$ cat config.mk
export PLATFORM = asap7
export DESIGN_NAME = cpuport_bus_master
export DESIGN_NICKNAME = d
export VERILOG_FILES = /design/src/rtl/cpuport_bus_master_pkg.sv /design/src/rtl/cpuport_bus_master.sv
export SDC_FILE = /design/constraint.sdc
export NUM_CORES = 1
export LEC_CHECK = 0
export ABC_CLOCK_PERIOD_IN_PS = 480
export BUFFER_PORTS_ARGS = -buffer_cell BUFx2_ASAP7_75t_R
export CORE_MARGIN = 1
export CORE_UTILIZATION = 50
export CORNER = BC
export DETAILED_ROUTE_END_ITERATION = 7
export PLACE_DENSITY = 0.81
export SYNTH_ARGS = -nofsm -noshare
export SYNTH_HDL_FRONTEND = slang
export SYNTH_SLANG_ARGS = --single-unit
$ cat constraint.sdc
# times in ps, capacitances in fF
create_clock -name clk -period 480 [get_ports clk]
set_clock_uncertainty 5 [all_clocks]
set_input_delay 96 -clock clk [delete_from_list [all_inputs] [get_ports clk]]
set_output_delay 96 -clock clk [all_outputs]
set_load 1 [all_outputs]
$ cat src/rtl/cpuport_bus_master_pkg.sv
// Shared types for the CPU-port bus master: command opcodes, FSM states,
// the default stall limit and the read-modify-write combine.
package cpuport_bus_master_pkg;

  typedef enum logic [1:0] {
    OP_READ    = 2'd0,
    OP_WRITE   = 2'd1,
    OP_RMW_SET = 2'd2,
    OP_RMW_CLR = 2'd3
  } op_e;

  typedef enum logic [2:0] {
    IDLE    = 3'd0,
    RD_ADDR = 3'd1,
    RD_WAIT = 3'd2,
    WR      = 3'd3,
    RESP    = 3'd4
  } state_e;

  localparam int DEFAULT_TIMEOUT = 255;

  function automatic logic [7:0] rmw_combine(input op_e op, input logic [7:0] old_val,
                                             input logic [7:0] mask);
    return (op == OP_RMW_CLR) ? (old_val & ~mask) : (old_val | mask);
  endfunction

endpackage

$ cat src/rtl/cpuport_bus_master.sv
// Single-command sequencer for the peripheral bus behind the CPU port.
// Optional stall watchdog enabled by defining CPUPORT_MASTER_TIMEOUT_EN.
module cpuport_bus_master
  import cpuport_bus_master_pkg::*;
#(
  parameter int ADDR_W       = 1,
  parameter int READ_LATENCY = 1,
  parameter int TIMEOUT      = DEFAULT_TIMEOUT
) (
  input  logic              clk,
  input  logic              reset,
  input  logic              cmd_valid,
  output logic              cmd_ready,
  input  logic [1:0]        cmd_op,
  input  logic [ADDR_W-1:0] cmd_addr,
  input  logic [7:0]        cmd_data,
  output logic              rsp_valid,
  output logic [7:0]        rsp_data,
  output logic              rsp_err,
  output logic              bus_cs,
  output logic [ADDR_W-1:0] bus_addr,
  output logic              bus_write,
  output logic [7:0]        bus_wdata,
  input  logic [7:0]        bus_rdata,
  input  logic              bus_ready
);

  state_e r_state, w_state_nxt;
  op_e    r_op, w_op_nxt;
  logic [7:0] r_data, w_data_nxt;
  logic [7:0] r_result, w_result_nxt;
  logic       r_err, w_err_nxt;
  logic [1:0] r_cnt, w_cnt_nxt;

  logic              r_cmd_ready, w_cmd_ready_nxt;
  logic              r_rsp_valid, w_rsp_valid_nxt;
  logic [7:0]        r_rsp_data, w_rsp_data_nxt;
  logic              r_rsp_err, w_rsp_err_nxt;
  logic              r_bus_cs, w_bus_cs_nxt;
  logic [ADDR_W-1:0] r_bus_addr, w_bus_addr_nxt;
  logic              r_bus_write, w_bus_write_nxt;
  logic [7:0]        r_bus_wdata, w_bus_wdata_nxt;

  logic w_abort;

`ifdef CPUPORT_MASTER_TIMEOUT_EN
  logic [7:0] r_stall;
  logic       w_stalling;

  assign w_stalling = ((r_state == RD_ADDR) || (r_state == WR)) && !bus_ready;
  assign w_abort    = w_stalling && (r_stall == 8'(TIMEOUT - 1));

  // Counts only consecutive stall cycles within one state.
  always_ff @(posedge clk) begin
    if (reset) begin
      r_stall <= '0;
    end else if ((w_state_nxt != r_state) || !w_stalling) begin
      r_stall <= '0;
    end else begin
      r_stall <= r_stall + 8'd1;
    end
  end
`else
  logic w_unused_timeout;
  assign w_abort          = 1'b0;
  assign w_unused_timeout = (TIMEOUT != 0);
`endif

  // NOTE: reset is synchronous here, so it is tested inside the clocked branch
  // and takes priority over every other update on the same edge.
  always_ff @(posedge clk) begin
    if (reset) begin
      r_state     <= IDLE;
      r_op        <= OP_READ;
      r_data      <= '0;
      r_result    <= '0;
      r_err       <= 1'b0;
      r_cnt       <= '0;
      r_cmd_ready <= 1'b1;
      r_rsp_valid <= 1'b0;
      r_rsp_data  <= '0;
      r_rsp_err   <= 1'b0;
      r_bus_cs    <= 1'b0;
      r_bus_addr  <= '0;
      r_bus_write <= 1'b0;
      r_bus_wdata <= '0;
    end else begin
      // NOTE: non-blocking assignments so every register samples the
      // pre-edge values, independent of statement order.
      r_state     <= w_state_nxt;
      r_op        <= w_op_nxt;
      r_data      <= w_data_nxt;
      r_result    <= w_result_nxt;
      r_err       <= w_err_nxt;
      r_cnt       <= w_cnt_nxt;
      r_cmd_ready <= w_cmd_ready_nxt;
      r_rsp_valid <= w_rsp_valid_nxt;
      r_rsp_data  <= w_rsp_data_nxt;
      r_rsp_err   <= w_rsp_err_nxt;
      r_bus_cs    <= w_bus_cs_nxt;
      r_bus_addr  <= w_bus_addr_nxt;
      r_bus_write <= w_bus_write_nxt;
      r_bus_wdata <= w_bus_wdata_nxt;
    end
  end

  always_comb begin
    // NOTE: default first so every path assigns the signal and no latch is inferred.
    w_state_nxt = r_state;
    unique case (r_state)
      IDLE:    if (cmd_valid) w_state_nxt = (op_e'(cmd_op) == OP_WRITE) ? WR : RD_ADDR;
      RD_ADDR: if (w_abort) w_state_nxt = RESP;
               else if (bus_ready) w_state_nxt = RD_WAIT;
      RD_WAIT: if (r_cnt == 2'd0) w_state_nxt = (r_op == OP_READ) ? RESP : WR;
      WR:      if (w_abort || bus_ready) w_state_nxt = RESP;
      RESP:    w_state_nxt = IDLE;
      default: w_state_nxt = IDLE;
    endcase
  end

  always_comb begin
    w_op_nxt        = r_op;
    w_data_nxt      = r_data;
    w_result_nxt    = r_result;
    w_err_nxt       = r_err;
    w_cnt_nxt       = r_cnt;
    w_cmd_ready_nxt = (w_state_nxt == IDLE);
    w_rsp_valid_nxt = 1'b0;
    w_rsp_data_nxt  = r_rsp_data;
    w_rsp_err_nxt   = r_rsp_err;
    w_bus_cs_nxt    = r_bus_cs;
    w_bus_addr_nxt  = r_bus_addr;
    w_bus_write_nxt = r_bus_write;
    w_bus_wdata_nxt = r_bus_wdata;
    unique case (r_state)
      IDLE: if (cmd_valid) begin
        w_op_nxt        = op_e'(cmd_op);
        w_data_nxt      = cmd_data;
        w_result_nxt    = cmd_data;
        w_err_nxt       = 1'b0;
        w_bus_cs_nxt    = 1'b1;
        w_bus_addr_nxt  = cmd_addr;
        w_bus_write_nxt = (op_e'(cmd_op) == OP_WRITE);
        w_bus_wdata_nxt = cmd_data;
      end
      RD_ADDR: if (w_abort) begin
        w_bus_cs_nxt = 1'b0;
        w_result_nxt = '0;
        w_err_nxt    = 1'b1;
      end else if (bus_ready) begin
        w_bus_cs_nxt = 1'b0;
        w_cnt_nxt    = 2'(READ_LATENCY - 1);
      end
      // Read data arrives on a fixed schedule, so bus_ready is ignored here.
      RD_WAIT: if (r_cnt == 2'd0) begin
        w_result_nxt = bus_rdata;
        if (r_op != OP_READ) begin
          w_bus_cs_nxt    = 1'b1;
          w_bus_write_nxt = 1'b1;
          w_bus_wdata_nxt = rmw_combine(r_op, bus_rdata, r_data);
        end
      end else begin
        w_cnt_nxt = r_cnt - 2'd1;
      end
      WR: if (w_abort || bus_ready) begin
        w_bus_cs_nxt    = 1'b0;
        w_bus_write_nxt = 1'b0;
        if (w_abort) begin
          w_result_nxt = '0;
          w_err_nxt    = 1'b1;
        end
      end
      RESP: begin
        w_rsp_valid_nxt = 1'b1;
        w_rsp_data_nxt  = r_result;
        w_rsp_err_nxt   = r_err;
      end
      default: ;
    endcase
  end

  assign cmd_ready = r_cmd_ready;
  assign rsp_valid = r_rsp_valid;
  assign rsp_data  = r_rsp_data;
  assign rsp_err   = r_rsp_err;
  assign bus_cs    = r_bus_cs;
  assign bus_addr  = r_bus_addr;
  assign bus_write = r_bus_write;
  assign bus_wdata = r_bus_wdata;

endmodule

$ cat asap7_excerpts/config.mk
# Excerpt of asap7/config.mk
# A value set with ?= is a default, which the design's own settings replace.
export DONT_USE_CELLS          = *x1p*_ASAP7* *xp*_ASAP7*
export DONT_USE_CELLS          += SDF* ICG*
export PLACE_DENSITY ?= 0.60
export MIN_ROUTING_LAYER       ?= M2
export MIN_CLK_ROUTING_LAYER   ?= M4
export MAX_ROUTING_LAYER       ?= M7
$ cat asap7_excerpts/tech.lef
# Excerpt of asap7/lef/asap7_tech_1x_201209.lef
LAYER M1
  TYPE ROUTING ;
  DIRECTION VERTICAL ;
  PITCH 0.036 ;
  WIDTH 0.018 ;
END M1
LAYER M2
  TYPE ROUTING ;
  DIRECTION HORIZONTAL ;
  WIDTH 0.018 ;
  PITCH 0.045 0.036 ;
END M2
LAYER M3
  TYPE ROUTING ;
  DIRECTION VERTICAL ;
  PITCH 0.036 ;
  WIDTH 0.018 ;
END M3
LAYER M4
  TYPE ROUTING ;
  DIRECTION HORIZONTAL ;
  PITCH 0.048 ;
  WIDTH 0.024 ;
END M4
LAYER M5
  TYPE ROUTING ;
  DIRECTION VERTICAL ;
  PITCH 0.048 ;
  WIDTH 0.024 ;
END M5
LAYER M6
  TYPE ROUTING ;
  DIRECTION HORIZONTAL ;
  PITCH 0.064 ;
  WIDTH 0.032 ;
END M6
LAYER M7
  TYPE ROUTING ;
  DIRECTION VERTICAL ;
  PITCH 0.064 ;
  WIDTH 0.032 ;
  TYPE ROUTING ;
  DIRECTION VERTICAL ;
END M7
# Excerpt of asap7/lef/asap7sc7p5t_28_R_1x_220121a.lef
SITE asap7sc7p5t
  CLASS CORE ;
  SIZE 0.054 BY 0.270 ;
END asap7sc7p5t
$ cat asap7_excerpts/setRC.tcl
# Excerpt of asap7/setRC.tcl
# kohm/um and fF/um, for estimates until the routed wires are extracted.
set_layer_rc -layer M2 -resistance 4.62311E-02 -capacitance 1.84542E-01
set_layer_rc -layer M3 -resistance 3.63251E-02 -capacitance 1.53955E-01
set_layer_rc -layer M4 -resistance 2.03083E-02 -capacitance 1.89434E-01
set_layer_rc -layer M5 -resistance 1.93005E-02 -capacitance 1.71593E-01
set_layer_rc -layer M6 -resistance 1.18619E-02 -capacitance 1.76146E-01
set_layer_rc -layer M7 -resistance 1.25311E-02 -capacitance 1.47030E-01
set_wire_rc -signal -resistance 3.23151E-02 -capacitance 1.73323E-01
set_wire_rc -clock -resistance 5.13971E-02 -capacitance 1.44549E-01
$ cat asap7_excerpts/cells.lib
/* Excerpt of the cell library that the flow read, with its values unchanged. Cells: for some kinds
   of gate, the type with the most instances after synthesis of the first run. Some cells of the
   worst setup path after layout of the first run are included. Delay tables are given for some arcs
   of that path. Of an arc's conditions, only those that set its delay on the path are kept. Further
   tables are examples, with their first few index points only. Units and nominal conditions, the
   same in each file, are given once. Everything else is left out. */
/* asap7/lib/NLDM/asap7sc7p5t_INVBUF_RVT_FF_nldm_220122.lib.gz */
library (asap7sc7p5t_INVBUF_RVT_FF_nldm_211120) {
  delay_model : table_lookup;
  capacitive_load_unit (1,ff);
  leakage_power_unit : "1pW";
  time_unit : "1ps";
  voltage_unit : "1V";
  input_threshold_pct_fall : 50;
  input_threshold_pct_rise : 50;
  nom_temperature : 0;
  nom_voltage : 0.77;
  output_threshold_pct_fall : 50;
  output_threshold_pct_rise : 50;
  slew_lower_threshold_pct_fall : 10;
  slew_lower_threshold_pct_rise : 10;
  slew_upper_threshold_pct_fall : 90;
  slew_upper_threshold_pct_rise : 90;
  operating_conditions (PVT_0P77V_0C) {
    process : 1;
    temperature : 0;
    voltage : 0.77;
  }
  lu_table_template (delay_template_7x7_x1) {
    variable_1 : input_net_transition;
    variable_2 : total_output_net_capacitance;
  }
  cell (INVx1_ASAP7_75t_R) {
    area : 0.04374;
    leakage_power () {
      value : 32.6162;
    }
    pin (Y) {
      direction : output;
      function : "!A";
      max_capacitance : 46.08;
      timing () {
        related_pin : "A";
        timing_sense : negative_unate;
        timing_type : combinational;
        cell_fall (delay_template_7x7_x1) {
          index_1 ("5, 10, 20, 40, 80, 160, 320");
          index_2 ("0.72, 1.44, 2.88, 5.76, 11.52, 23.04, 46.08");
          values ( \
            "4.69356, 6.37879, 9.72935, 16.3992, 29.7051, 56.2699, 109.458", \
            "5.91043, 7.93671, 11.3697, 17.9746, 31.2557, 57.8164, 110.967", \
            "7.4414, 10.1602, 14.3589, 21.2492, 34.4354, 61.0358, 114.182", \
            "9.35102, 13.0167, 18.6943, 27.2499, 40.9069, 67.4718, 120.526", \
            "11.6061, 16.525, 24.021, 35.6269, 53.035, 80.1167, 133.667", \
            "14.0438, 20.6049, 30.6629, 45.8437, 69.4384, 104.651, 159.314", \
            "15.9662, 24.7547, 38.2493, 58.9832, 90.5531, 137.12, 207.424" \
          );
        }
      }
    }
    pin (A) {
      direction : input;
      capacitance : 0.683716;
    }
  }
}
/* asap7/lib/NLDM/asap7sc7p5t_OA_RVT_FF_nldm_211120.lib.gz */
library (asap7sc7p5t_OA_RVT_FF_nldm_211120) {
  lu_table_template (delay_template_7x7_x1) {
    variable_1 : input_net_transition;
    variable_2 : total_output_net_capacitance;
  }
  power_lut_template (power_template_7x7_x1) {
    variable_1 : input_transition_time;
    variable_2 : total_output_net_capacitance;
  }
  cell (OA211x2_ASAP7_75t_R) {
    area : 0.11664;
    leakage_power () {
      value : 109.87;
    }
    pin (Y) {
      direction : output;
      function : "(A1 * B * C) + (A2 * B * C)";
      max_capacitance : 92.16;
      timing () {
        related_pin : "B";
        timing_sense : positive_unate;
        timing_type : combinational;
        when : "(A1 * !A2 * C)";
        cell_rise (delay_template_7x7_x1) {
          index_1 ("5, 10, 20, 40, 80, 160, 320");
          index_2 ("1.44, 2.88, 5.76, 11.52, 23.04, 46.08, 92.16");
          values ( \
            "19.9853, 22.859, 27.6357, 35.9594, 51.4934, 81.8854, 142.439", \
            "21.0047, 23.8775, 28.6563, 36.9866, 52.5196, 82.9174, 143.468", \
            "23.1398, 26.0131, 30.7879, 39.1017, 54.6335, 85.0333, 145.587", \
            "26.4805, 29.3783, 34.2161, 42.6223, 58.17, 88.5883, 149.136", \
            "31.1731, 34.1676, 39.0616, 47.5133, 63.1819, 93.7542, 154.264", \
            "36.3598, 39.571, 44.6272, 53.0895, 68.7343, 99.3143, 159.993", \
            "40.5788, 44.1709, 49.7275, 58.5501, 74.2858, 104.497, 165.414" \
          );
        }
      }
      internal_power () {
        related_pin : "C";
        when : "(!A1 * A2 * B)";
        rise_power (power_template_7x7_x1) {
          index_1 ("5, 10, 20");
          index_2 ("1.44, 2.88");
          values ( \
            "0.241871, 0.248194", \
            "0.239628, 0.245737", \
            "0.236844, 0.242005" \
          );
        }
      }
    }
    pin (A1) {
      direction : input;
      capacitance : 0.541166;
    }
    pin (A2) {
      direction : input;
      capacitance : 0.570419;
    }
    pin (B) {
      direction : input;
      capacitance : 0.437017;
    }
    pin (C) {
      direction : input;
      capacitance : 0.447261;
    }
  }
}
/* asap7/lib/NLDM/asap7sc7p5t_SIMPLE_RVT_FF_nldm_211120.lib.gz */
library (asap7sc7p5t_SIMPLE_RVT_FF_nldm_250407) {
  cell (NAND2x1_ASAP7_75t_R) {
    area : 0.08748;
    cell_leakage_power : 73.0228;
    leakage_power () {
      value : 73.0228;
    }
    pin (Y) {
      direction : output;
      function : "(!A) + (!B)";
      max_capacitance : 46.08;
    }
    pin (A) {
      direction : input;
      capacitance : 1.07898;
    }
    pin (B) {
      direction : input;
      capacitance : 1.08055;
    }
  }
}
/* asap7/lib/NLDM/asap7sc7p5t_SEQ_RVT_FF_nldm_220123.lib */
library (asap7sc7p5t_SEQ_RVT_FF_nldm_220123) {
  lu_table_template (delay_template_7x7) {
    variable_1 : input_net_transition;
    variable_2 : total_output_net_capacitance;
  }
  power_lut_template (passive_power_template_7x1) {
    variable_1 : input_transition_time;
  }
  cell (DFFHQNx1_ASAP7_75t_R) {
    area : 0.2916;
    leakage_power () {
      value : 150.698;
    }
    pin (QN) {
      direction : output;
      function : "IQN";
      max_capacitance : 46.08;
      timing () {
        related_pin : "CLK";
        timing_sense : non_unate;
        timing_type : rising_edge;
        cell_rise (delay_template_7x7) {
          index_1 ("5, 10, 20, 40, 80, 160, 320");
          index_2 ("0.72, 1.44, 2.88, 5.76, 11.52, 23.04, 46.08");
          values ( \
            "33.7549, 37.0862, 42.5329, 51.6495, 67.6078, 98.0141, 158.312", \
            "35.3278, 38.6193, 44.0722, 53.2093, 69.1807, 99.5755, 159.863", \
            "37.8917, 41.225, 46.6707, 55.7888, 71.7458, 102.15, 162.447", \
            "41.5975, 44.9369, 50.3807, 59.4977, 75.4545, 105.863, 166.15", \
            "46.4214, 49.7606, 55.2055, 64.3239, 80.2705, 110.691, 170.977", \
            "52.6827, 56.0193, 61.4665, 70.5944, 86.5556, 116.977, 177.287", \
            "60.1412, 63.481, 68.9239, 78.0464, 94.0076, 124.42, 184.711" \
          );
        }
      }
    }
    pin (CLK) {
      direction : input;
      capacitance : 0.52201;
      internal_power () {
        when : "(!D * !QN)";
        fall_power (passive_power_template_7x1) {
          index_1 ("5, 10, 20");
          values ( \
            "0.729938, 0.724046, 0.718802" \
          );
        }
      }
    }
    pin (D) {
      direction : input;
      capacitance : 0.62135;
    }
    ff (IQN,IQNN) {
      clocked_on : "CLK";
      next_state : "!D";
    }
  }
}
Cells and area after synthesis of the first run, for the excerpt's cell types
Instances and area: OA211x2 (count 45, total area 5.249 µm²); DFFHQNx1 (count 44, total area 12.830 µm²); INVx1 (count 38, total area 1.662 µm²); NAND2x1 (count 26, total area 2.274 µm²); types not in the excerpt (21) (count 106, total area 9.812 µm²); all cells (count 259, total area 31.828 µm²).

Slew, load and delay along the final worst setup path of the first run
Loads are pin plus wire capacitance. Wire resistance can move a delay away from a plain table lookup.

Path kind: register to register. Launch clock arrival: 41.7 ps.

Arcs: DFFHQNx1 (pins CLK -> QN, transitions rise -> rise, wire delay to the input 0.0 ps, input transition 32.4 ps, fanout 19, output load 16.94 fF, arc delay 86.8 ps); INVx1 (pins A -> Y, transitions rise -> fall, wire delay to the input 1.9 ps, input transition 111.6 ps, fanout 4, output load 3.19 fF, arc delay 28.0 ps); OR3x1 (pins A -> Y, transitions fall -> fall, wire delay to the input 0.2 ps, input transition 38.1 ps, fanout 14, output load 12.34 fF, arc delay 54.8 ps); AND2x4 (pins A -> Y, transitions fall -> fall, wire delay to the input 0.7 ps, input transition 69.3 ps, fanout 16, output load 14.66 fF, arc delay 37.1 ps); NAND2x1 (pins B -> Y, transitions fall -> rise, wire delay to the input 2.5 ps, input transition 25.7 ps, fanout 1, output load 0.50 fF, arc delay 10.1 ps); OA211x2 (pins B -> Y, transitions rise -> rise, wire delay to the input 0.0 ps, input transition 12.1 ps, fanout 1, output load 0.80 fF, arc delay 20.2 ps).

Arrival time: 284.1 ps. Required time: 508.6 ps. Path slack: 224.5 ps.

==> results of run 1 <==
layer usage:
metal | global-route usage | wire length [µm] | vias up | share of wire
M1 | - | - | 942 | -
M2 | 0.175 | 225 | 1208 | 0.37
M3 | 0.139 | 282 | 148 | 0.46
M4 | 0.0242 | 68 | 35 | 0.11
M5 | 0.0386 | 31 | 0 | 0.051
M6 | 0 | 0 | 0 | 0
M7 | 0 | 0 | - | 0
power by group:
part           internal [W]  switching (W)
Clock             0.0000454      0.0000516
Sequential         0.000162      0.0000135
Combinational     0.0000560      0.0000466
Total              0.000264       0.000112
worst max-delay path, stage by stage (launching register included):
cell	delay (ps)
DFFHQNx1	87
INVx1	28
OR3x1	55
AND2x4	37
NAND2x1	10
OA211x2	20
placed cells by master (no fill, tap or decap), drive strengths merged:
cell	instances
AND4	3
AND3	12
NOR3	1
INV	40
XNOR2	1
AOI21	2
NAND2	26
AND2	2
TIELO	1
AO32	1
NOR2	5
BUF	49
DFFHQN	44
OAI22	1
OA21	7
OR4	1
OR2	12
OA211	45
OR3	19
AO21	19
per-stage QoR:
stage / power (W) / std cells / utilization / cell area, µm² / worst slack (ps)
global route: 0.000385 / 349 / 0.579 / 36.0 / 214
CTS: 0.000376 / 349 / 0.579 / 36.0 / 225
floorplan: 0.000267 / 259 / - / 31.8 / 260
detailed placement: 0.000284 / 341 / 0.563 / 35.0 / 222
finish: 0.000376 / 349 / 0.579 / 36.0 / 224
global placement: 0.000282 / 341 / 0.563 / 35.0 / 223
cell families after synthesis:
| logic type | after synthesis | share of synthesized area |
|---|---|---|
| xor+xnor | 1 | 0.00504 |
| flops | 44 | 0.403 |
| compound gates | 75 | 0.255 |
| other cells | 1 | 0.00137 |
| buf+inv | 57 | 0.105 |
| simple gates | 81 | 0.230 |
state kept, by name, summed over array words and instances (netlist names):
name	flops
bus_wdata	8
bus_write	1
r_cnt	2
r_state	3
r_op	2
r_data	8
bus_cs	1
r_result	8
bus_addr	1
rsp_data	8
cmd_ready	1
rsp_valid	1
worst paths after layout:
check	slack (ps)	to
worst max-delay path	224	r_result[1]$_SDFFE_PP0P_
worst min-delay path	46	bus_cs$_SDFFE_PP0P_
worst max register to register	224	r_result[1]$_SDFFE_PP0P_
worst min register to register	46	bus_cs$_SDFFE_PP0P_
final cells by class:
class                           instances  area, µm²  share of cell area
Multi-Input combinational cell        157       15.6               0.434
Sequential cell                        44       12.8               0.357
Timing Repair Buffer                   43       3.13              0.0872
Tap cell                               58       1.69              0.0470
Inverter                               38       1.66              0.0462
Clock buffer                            6      0.802              0.0223
Clock inverter                          2      0.190             0.00527
Tie cell                                1     0.0437             0.00122
==> results.yml, run 1 <==
floorplanning:
  die-area_um2: 99.6
  die-height_um: 9.98
  io-pin-count: 45
  die_width_um: 9.98
  design.core.area_um2: 62.2
  rows: 29
  initial_utilization: 0.512
grt:
  grt_pass1_wl_um: 963
  gr-total-overflow: 0
  grt_pass1_vias: 2115
  grt_usage: 0.0767
  grt_max_degree: 40
cells_and_area:
  layout.nets: 313
  fillers: 359
  antenna_cells: 0
  drive_above_1_share: 0.409
  area_growth_pct: 13.0
clocking:
  post_cts_resized: 0
  root_buffer: "BUFx2"
  cts_tree: "done"
  cts_setup_buffers: 0
  h-tree-depth: 2
  cts_hold_buffers: 0
  clk_pin_slew_ps: 32
  clock_path_buffers: 2
  clkSinkCount: 44
  clock_latency_ps: 42
  cts_buffers: 5
sta:
  slew_viol_final: 0
  fin_tns_setup_ps: 0
  min_period_over_period: 0.532
  timing.fmax_mhz: 3910
  hold_viol: 0
  slew_headroom: 0.506
  setup_violations: 0
  worstMarginPinSlew_ps: 158
  holdWs_ps: 45.9
  layout_min_cycle_time_ps: 256
  rsz0062_at_grt: "false"
status:
  status: "complete, no violations"
detailed_routing:
  antenna_left: 0
  wl_um: 607
  drc: 0
  vias: 2333
  routedWlPerCell_um: 1.74
  drtIter0Drc: 39
  firstDrtPassIters: 3
  vias_per_cell: 6.68
hold_path:
  holdPathStages: 2
  hp-class: "reg -> reg"
  hp-start: "bus_cs$_SDFFE_PP0P_"
synth:
  yosysTopAreaCellShare: 0.403
  synth_cells: 259
  synth_nets: 282
  synthArstFlopShare: 0
  seq_area_frac_synth: 0.403
  yosys_warnings: 1
  ys_ff_latch: 44
  yosysMostFrequentCell: "OA211x2"
  syn_area_um2: 31.8
  synthTopCellsByCount: "45 x OA211x2, 44 x DFFHQNx1, 38 x INVx1"
  synth_cell_type_count: 25
  synthTopCellsByArea: "DFFHQNx1 40%, OA211x2 16%, NAND2x1 7.1%"
  synth_area_leader_cell: "DFFHQNx1"
  syn_avg_cell_area_um2: 0.123
  synth-main-ff-cell: "DFFHQNx1"
critical_path:
  critPathLaunchType: "flip-flop"
  reg2reg_from: "r_state[1]$_SDFF_PP0_"
  path_max_fanout: 19
  required_ps: 509
  cp_data_arrival_time_ps: 284
  path_class: "reg -> reg"
  r2r_cells: 5
  crit_start: "r_state[1]$_SDFF_PP0_"
  end_kind: "flip-flop"
power_and_ir_drop:
  ir_drop_mv: 2.23
  p_per_area_nw_per_um2: 10400
  leakagePower_nw: 23.1
placement:
  dp_hpwl_um: 431
  place_congestion: 0.494
  io_buffers: 43
job:
  drv_cap: 0
Note: power is estimated with default switching activity, not from simulation.
==> inputs of run 2 (changes only) <==
Settings changed: ABC_CLOCK_PERIOD_IN_PS 480 to 209, PLACE_DENSITY 0.81 to 0.84.
Clock period 480 ps to 209 ps, I/O delays scaled along.
==> run 2 against run 1 <==
  * Largest cell class unchanged
  * Clock-buffer cell count did not move
  * First-iteration DRC count rose by 100%
  * Largest power group unchanged
  * Total power rose by 130%
  * Combinational power rose by 150%
  * Non-clock buffer count rose by 13
  * Clock power rose by 130%
  * Global-route usage rose by 0.50 points
  * Flip-flop and latch count did not move
  * Routed wire length rose by 7.6%
==> results.yml, run 2 (synthesis results as in run 1) <==
clocking:
  cts_buffers: 5
  clk_pin_slew_ps: 35
  clkSinkCount: 44
  cts_setup_buffers: 0
  cts_tree: "done"
  h-tree-depth: 2
  clock_path_buffers: 2
  root_buffer: "BUFx2"
  cts_hold_buffers: 0
  post_cts_resized: 0
  clock_latency_ps: 42
cells_and_area:
  layout.nets: 326
  antenna_cells: 0
  layout_common_cells: "48 x BUFx2, 45 x OA211x2, 44 x DFFHQNx1, 38 x INVx1, 26 x NAND2x1"
  area_growth_pct: 16.6
  layout_commonest_cell: "BUFx2"
  drive_above_1_share: 0.434
  fillers: 334
grt:
  grt_usage: 0.0817
  grt_pass1_vias: 2216
  grt_max_degree: 40
  grt_pass1_wl_mm: 1.04
  gr-total-overflow: 0
sta:
  layout_min_cycle_time_ps: 198
  slew_headroom: 0.770
  setup_violations: 0
  worstMarginPinSlew_ps: 73.7
  min_period_over_period: 0.947
  rsz0062_at_grt: "false"
  slew_viol_final: 0
  fin_tns_setup_ps: 0
  hold_viol: 0
  timing.fmax_mhz: 5050
critical_path:
  r2r_cells: 5
  critPathLaunchType: "flip-flop"
  end_kind: "flip-flop"
  required_ps: 247
  reg2reg_from: "r_state[2]$_SDFF_PP0_"
  path_class: "reg -> reg"
  path_max_fanout: 13
  regToRegSetupSlack_ps: 11
  cp_data_arrival_time_ps: 236
  r2r-end: "bus_wdata[6]$_SDFFE_PP0P_"
placement:
  dp_hpwl_um: 490
  place_congestion: 0.524
  io_buffers: 43
detailed_routing:
  routedWlPerCell_um: 1.80
  antenna_left: 0
  wl_um: 653
  drc: 0
  firstDrtPassIters: 3
  vias_per_cell: 6.73
  vias: 2435
  drtIter0Drc: 79
power_and_ir_drop:
  leakagePower_nw: 24.5
  power.total_w: 0.000876
  p_per_area_nw_per_um2: 23600
  ir_drop_mv: 4.56
floorplanning:
  die-area_um2: 99.6
  die_width_um: 9.98
  design.core.area_um2: 62.2
  die-height_um: 9.98
  io-pin-count: 45
  rows: 29
  initial_utilization: 0.512
hold_path:
  hold-path-endpoint: "bus_cs$_SDFFE_PP0P_"
  hp-start: "reset"
  holdPathStages: 2
  hp-class: "in -> reg"
job:
  drv_cap: 0
status:
  status: "complete, no violations"
run 2: worst max-delay path by stage:
stage                                           end  depth (start not counted)                   from  slack (ps)
final                     bus_wdata[6]$_SDFFE_PP0P_                          5  r_state[2]$_SDFF_PP0_          11
after global routing      bus_wdata[5]$_SDFFE_PP0P_                          5  r_state[2]$_SDFF_PP0_           4
after CTS                 bus_wdata[6]$_SDFFE_PP0P_                          5  r_state[2]$_SDFF_PP0_          13
after floorplan            r_result[5]$_SDFFE_PP0P_                          7  r_state[2]$_SDFF_PP0_          20
after detailed placement  bus_wdata[6]$_SDFFE_PP0P_                          5  r_state[2]$_SDFF_PP0_          10
after global placement    bus_wdata[5]$_SDFFE_PP0P_                          5  r_state[2]$_SDFF_PP0_          14
run 2: layout make-up:
class	count	area, µm²	area share
multi-input combinational	157	15.6	0.421
sequential	44	12.8	0.346
timing repair buffer	56	4.27	0.115
tap	58	1.69	0.0456
inverter	38	1.66	0.0448
clock buffer	6	0.802	0.0216
clock inverter	2	0.190	0.00511
tie	1	0.0437	0.00118
run 2: report_power, final:
part	switching (W)	internal [W]
Clock	0.000119	0.000104
Sequential	0.0000235	0.000373
Combinational	0.000119	0.000136
run 2: worst max-delay path, stage by stage (launching register included):
cell,delay [ps]
DFFHQNx1,53
NAND2x1,26
NOR2x1,33
OA211x2,41
AO21x1,17
OA211x2,22
run 2: per-layer routing:
| metal | part of all wire | routed length, µm | track usage | up-vias |
|---|---|---|---|---|
| M6 | 0 | 0 | 0 | 0 |
| M2 | 0.40 | 258 | 0.193 | 1265 |
| M1 | - | - | - | 968 |
| M5 | 0.044 | 29 | 0.0321 | 0 |
| M3 | 0.44 | 287 | 0.150 | 175 |
| M4 | 0.12 | 78 | 0.0251 | 27 |
| M7 | 0 | 0 | 0 | - |
run 2: metrics by stage:
step           utilization  instances  hold WS (ps)  instance area (µm²)  setup WS [ps]
6_report             0.597        362          3.39                 37.1           11.0
5_1_grt              0.597        362          2.81                 37.1           3.51
3_3_place_gp         0.581        354          43.2                 36.1           14.3
2_1_floorplan            -        259          33.1                 31.8           20.1
3_5_place_dp         0.581        354          44.0                 36.1           9.75
4_1_cts              0.597        362          3.44                 37.1           12.6
==> inputs of run 3 (changes only) <==
Settings changed: ABC_CLOCK_PERIOD_IN_PS 209 to 240, PLACE_DENSITY 0.84 to 0.81.
Clock period 209 ps to 240 ps, I/O delays scaled along.
==> run 3 against run 2 <==
  * Largest power group unchanged
  * Die area did not move
  * Routed wire length fell by 8.1%
  * Combinational power fell by 14%
  * Maximum frequency fell by 7.2%
==> results.yml, run 3 (synthesis results as in run 1) <==
floorplanning:
  die-area_um2: 99.6
  initial_utilization: 0.512
  die-height_um: 9.98
  rows: 29
  design.core.area_um2: 62.2
  die_width_um: 9.98
  io-pin-count: 45
grt:
  grt_pass1_vias: 2174
  use_m3: 0.145
  top_usage_layer: "M2"
  grt_pass1_wl_um: 970
  gr-total-overflow: 0
  use_m4: 0.0304
  globalRoutem2Util: 0.165
  grt_usage: 0.0761
  grt_max_degree: 40
cells_and_area:
  layout_commonest_cell: "BUFx2"
  antenna_cells: 0
  area_growth_pct: 15.2
  drive_above_1_share: 0.425
  layout.nets: 321
  fillers: 336
  layout_common_cells: "48 x BUFx2, 45 x OA211x2, 44 x DFFHQNx1, 38 x INVx1, 26 x NAND2x1"
sta:
  fin_tns_setup_ps: 0
  holdWs_ps: 12.2
  rsz0062_at_grt: "false"
  slew_headroom: 0.701
  layout_min_cycle_time_ps: 213
  hold_viol: 0
  setup_violations: 0
  min_period_over_period: 0.889
  worstMarginPinSlew_ps: 95.6
  slew_viol_final: 0
  timing.fmax_mhz: 4690
detailed_routing:
  antenna_left: 0
  drc: 0
  firstDrtPassIters: 4
  wl_m3_um: 278
  wl_m2_um: 226
  route.m4.wl_um: 67
  vias: 2378
  wl_um: 600
  drtIter0Drc: 66
  vias_per_cell: 6.66
  routedWlPerCell_um: 1.68
clocking:
  post_cts_resized: 0
  clk_pin_slew_ps: 32
  root_buffer: "BUFx2"
  h-tree-depth: 2
  cts_hold_buffers: 0
  clock_latency_ps: 42
  cts_setup_buffers: 0
  clkSinkCount: 44
  clock_path_buffers: 2
  cts_buffers: 5
  cts_tree: "done"
power_and_ir_drop:
  ir_drop_mv: 5.18
  swShare: 0.298
  leakagePower_nw: 24.0
  internal_power_w: 0.000532
  switching_power_w: 0.000226
  clkPwrFrac: 0.257
  p_comb_frac: 0.289
  pwr-share-seq: 0.454
  p_per_area_nw_per_um2: 20700
critical_path:
  path_class: "reg -> reg"
  cp_data_arrival_time_ps: 250
  end_kind: "flip-flop"
  path_max_fanout: 13
  required_ps: 277
  critPathLaunchType: "flip-flop"
hold_path:
  hp-class: "in -> reg"
job:
  drv_cap: 0
status:
  status: "complete, no violations"
placement:
  io_buffers: 43
  dp_hpwl_um: 424
  place_congestion: 0.519
[run 3: changes by cell type in the layout (fill, tap and decap cells not counted)]
cell   delta
BUFx3     -5
[run 3: power groups by stage]
stage	Clock, W	Sequential, W	Combinational (W)
detailed placement	0	0.000355	0.000217
global placement	0	0.000355	0.000216
global route	0.000202	0.000346	0.000228
CTS	0.000195	0.000344	0.000218
finish	0.000195	0.000344	0.000219
floorplan	0	0.000350	0.000184
[run 3: cell type report]
class                      count  area (µm²)  share of cell area
clock buffer                   6       0.802              0.0219
clock inverter                 2       0.190             0.00517
inverter                      38        1.66              0.0453
multi-input combinational    157        15.6               0.426
sequential                    44        12.8               0.350
tap                           58        1.69              0.0461
tie                            1      0.0437             0.00119
timing repair buffer          51        3.83               0.105
[run 3: worst paths after layout]
check                         from                         to  slack (ps)  cells after the start
max          r_state[0]$_SDFF_PP0_  bus_wdata[3]$_SDFFE_PP0P_          27                      5
min                          reset        bus_cs$_SDFFE_PP0P_          12                      2
max reg2reg  r_state[0]$_SDFF_PP0_  bus_wdata[3]$_SDFFE_PP0P_          27                      5
min reg2reg    bus_cs$_SDFFE_PP0P_        bus_cs$_SDFFE_PP0P_          46                      2
[run 3: metrics by stage]
step	setup slack, ps	cells	utilization	total power (W)	cell area [µm²]
6_report	26.7	357	0.590	0.000758	36.7
2_1_floorplan	51.1	259	-	0.000534	31.8
4_1_cts	32.2	357	0.590	0.000757	36.7
3_5_place_dp	29.7	349	0.574	0.000572	35.7
3_3_place_gp	33.2	349	0.574	0.000570	35.7
5_1_grt	23.7	357	0.590	0.000776	36.7
[run 3: critical path, cell delays in order (launching register included)]
cell	delay, ps
DFFHQNx1	62
NAND2x1	29
NOR2x1	36
OA211x2	42
AO21x1	16
OA211x2	21
[run 3: layer usage]
metal / part of all wire / vias up
M1: - / 958
M6: 0 / 0
M5: 0.047 / 0
M7: 0 / -
M2: 0.38 / 1259
M4: 0.11 / 34
M3: 0.46 / 127
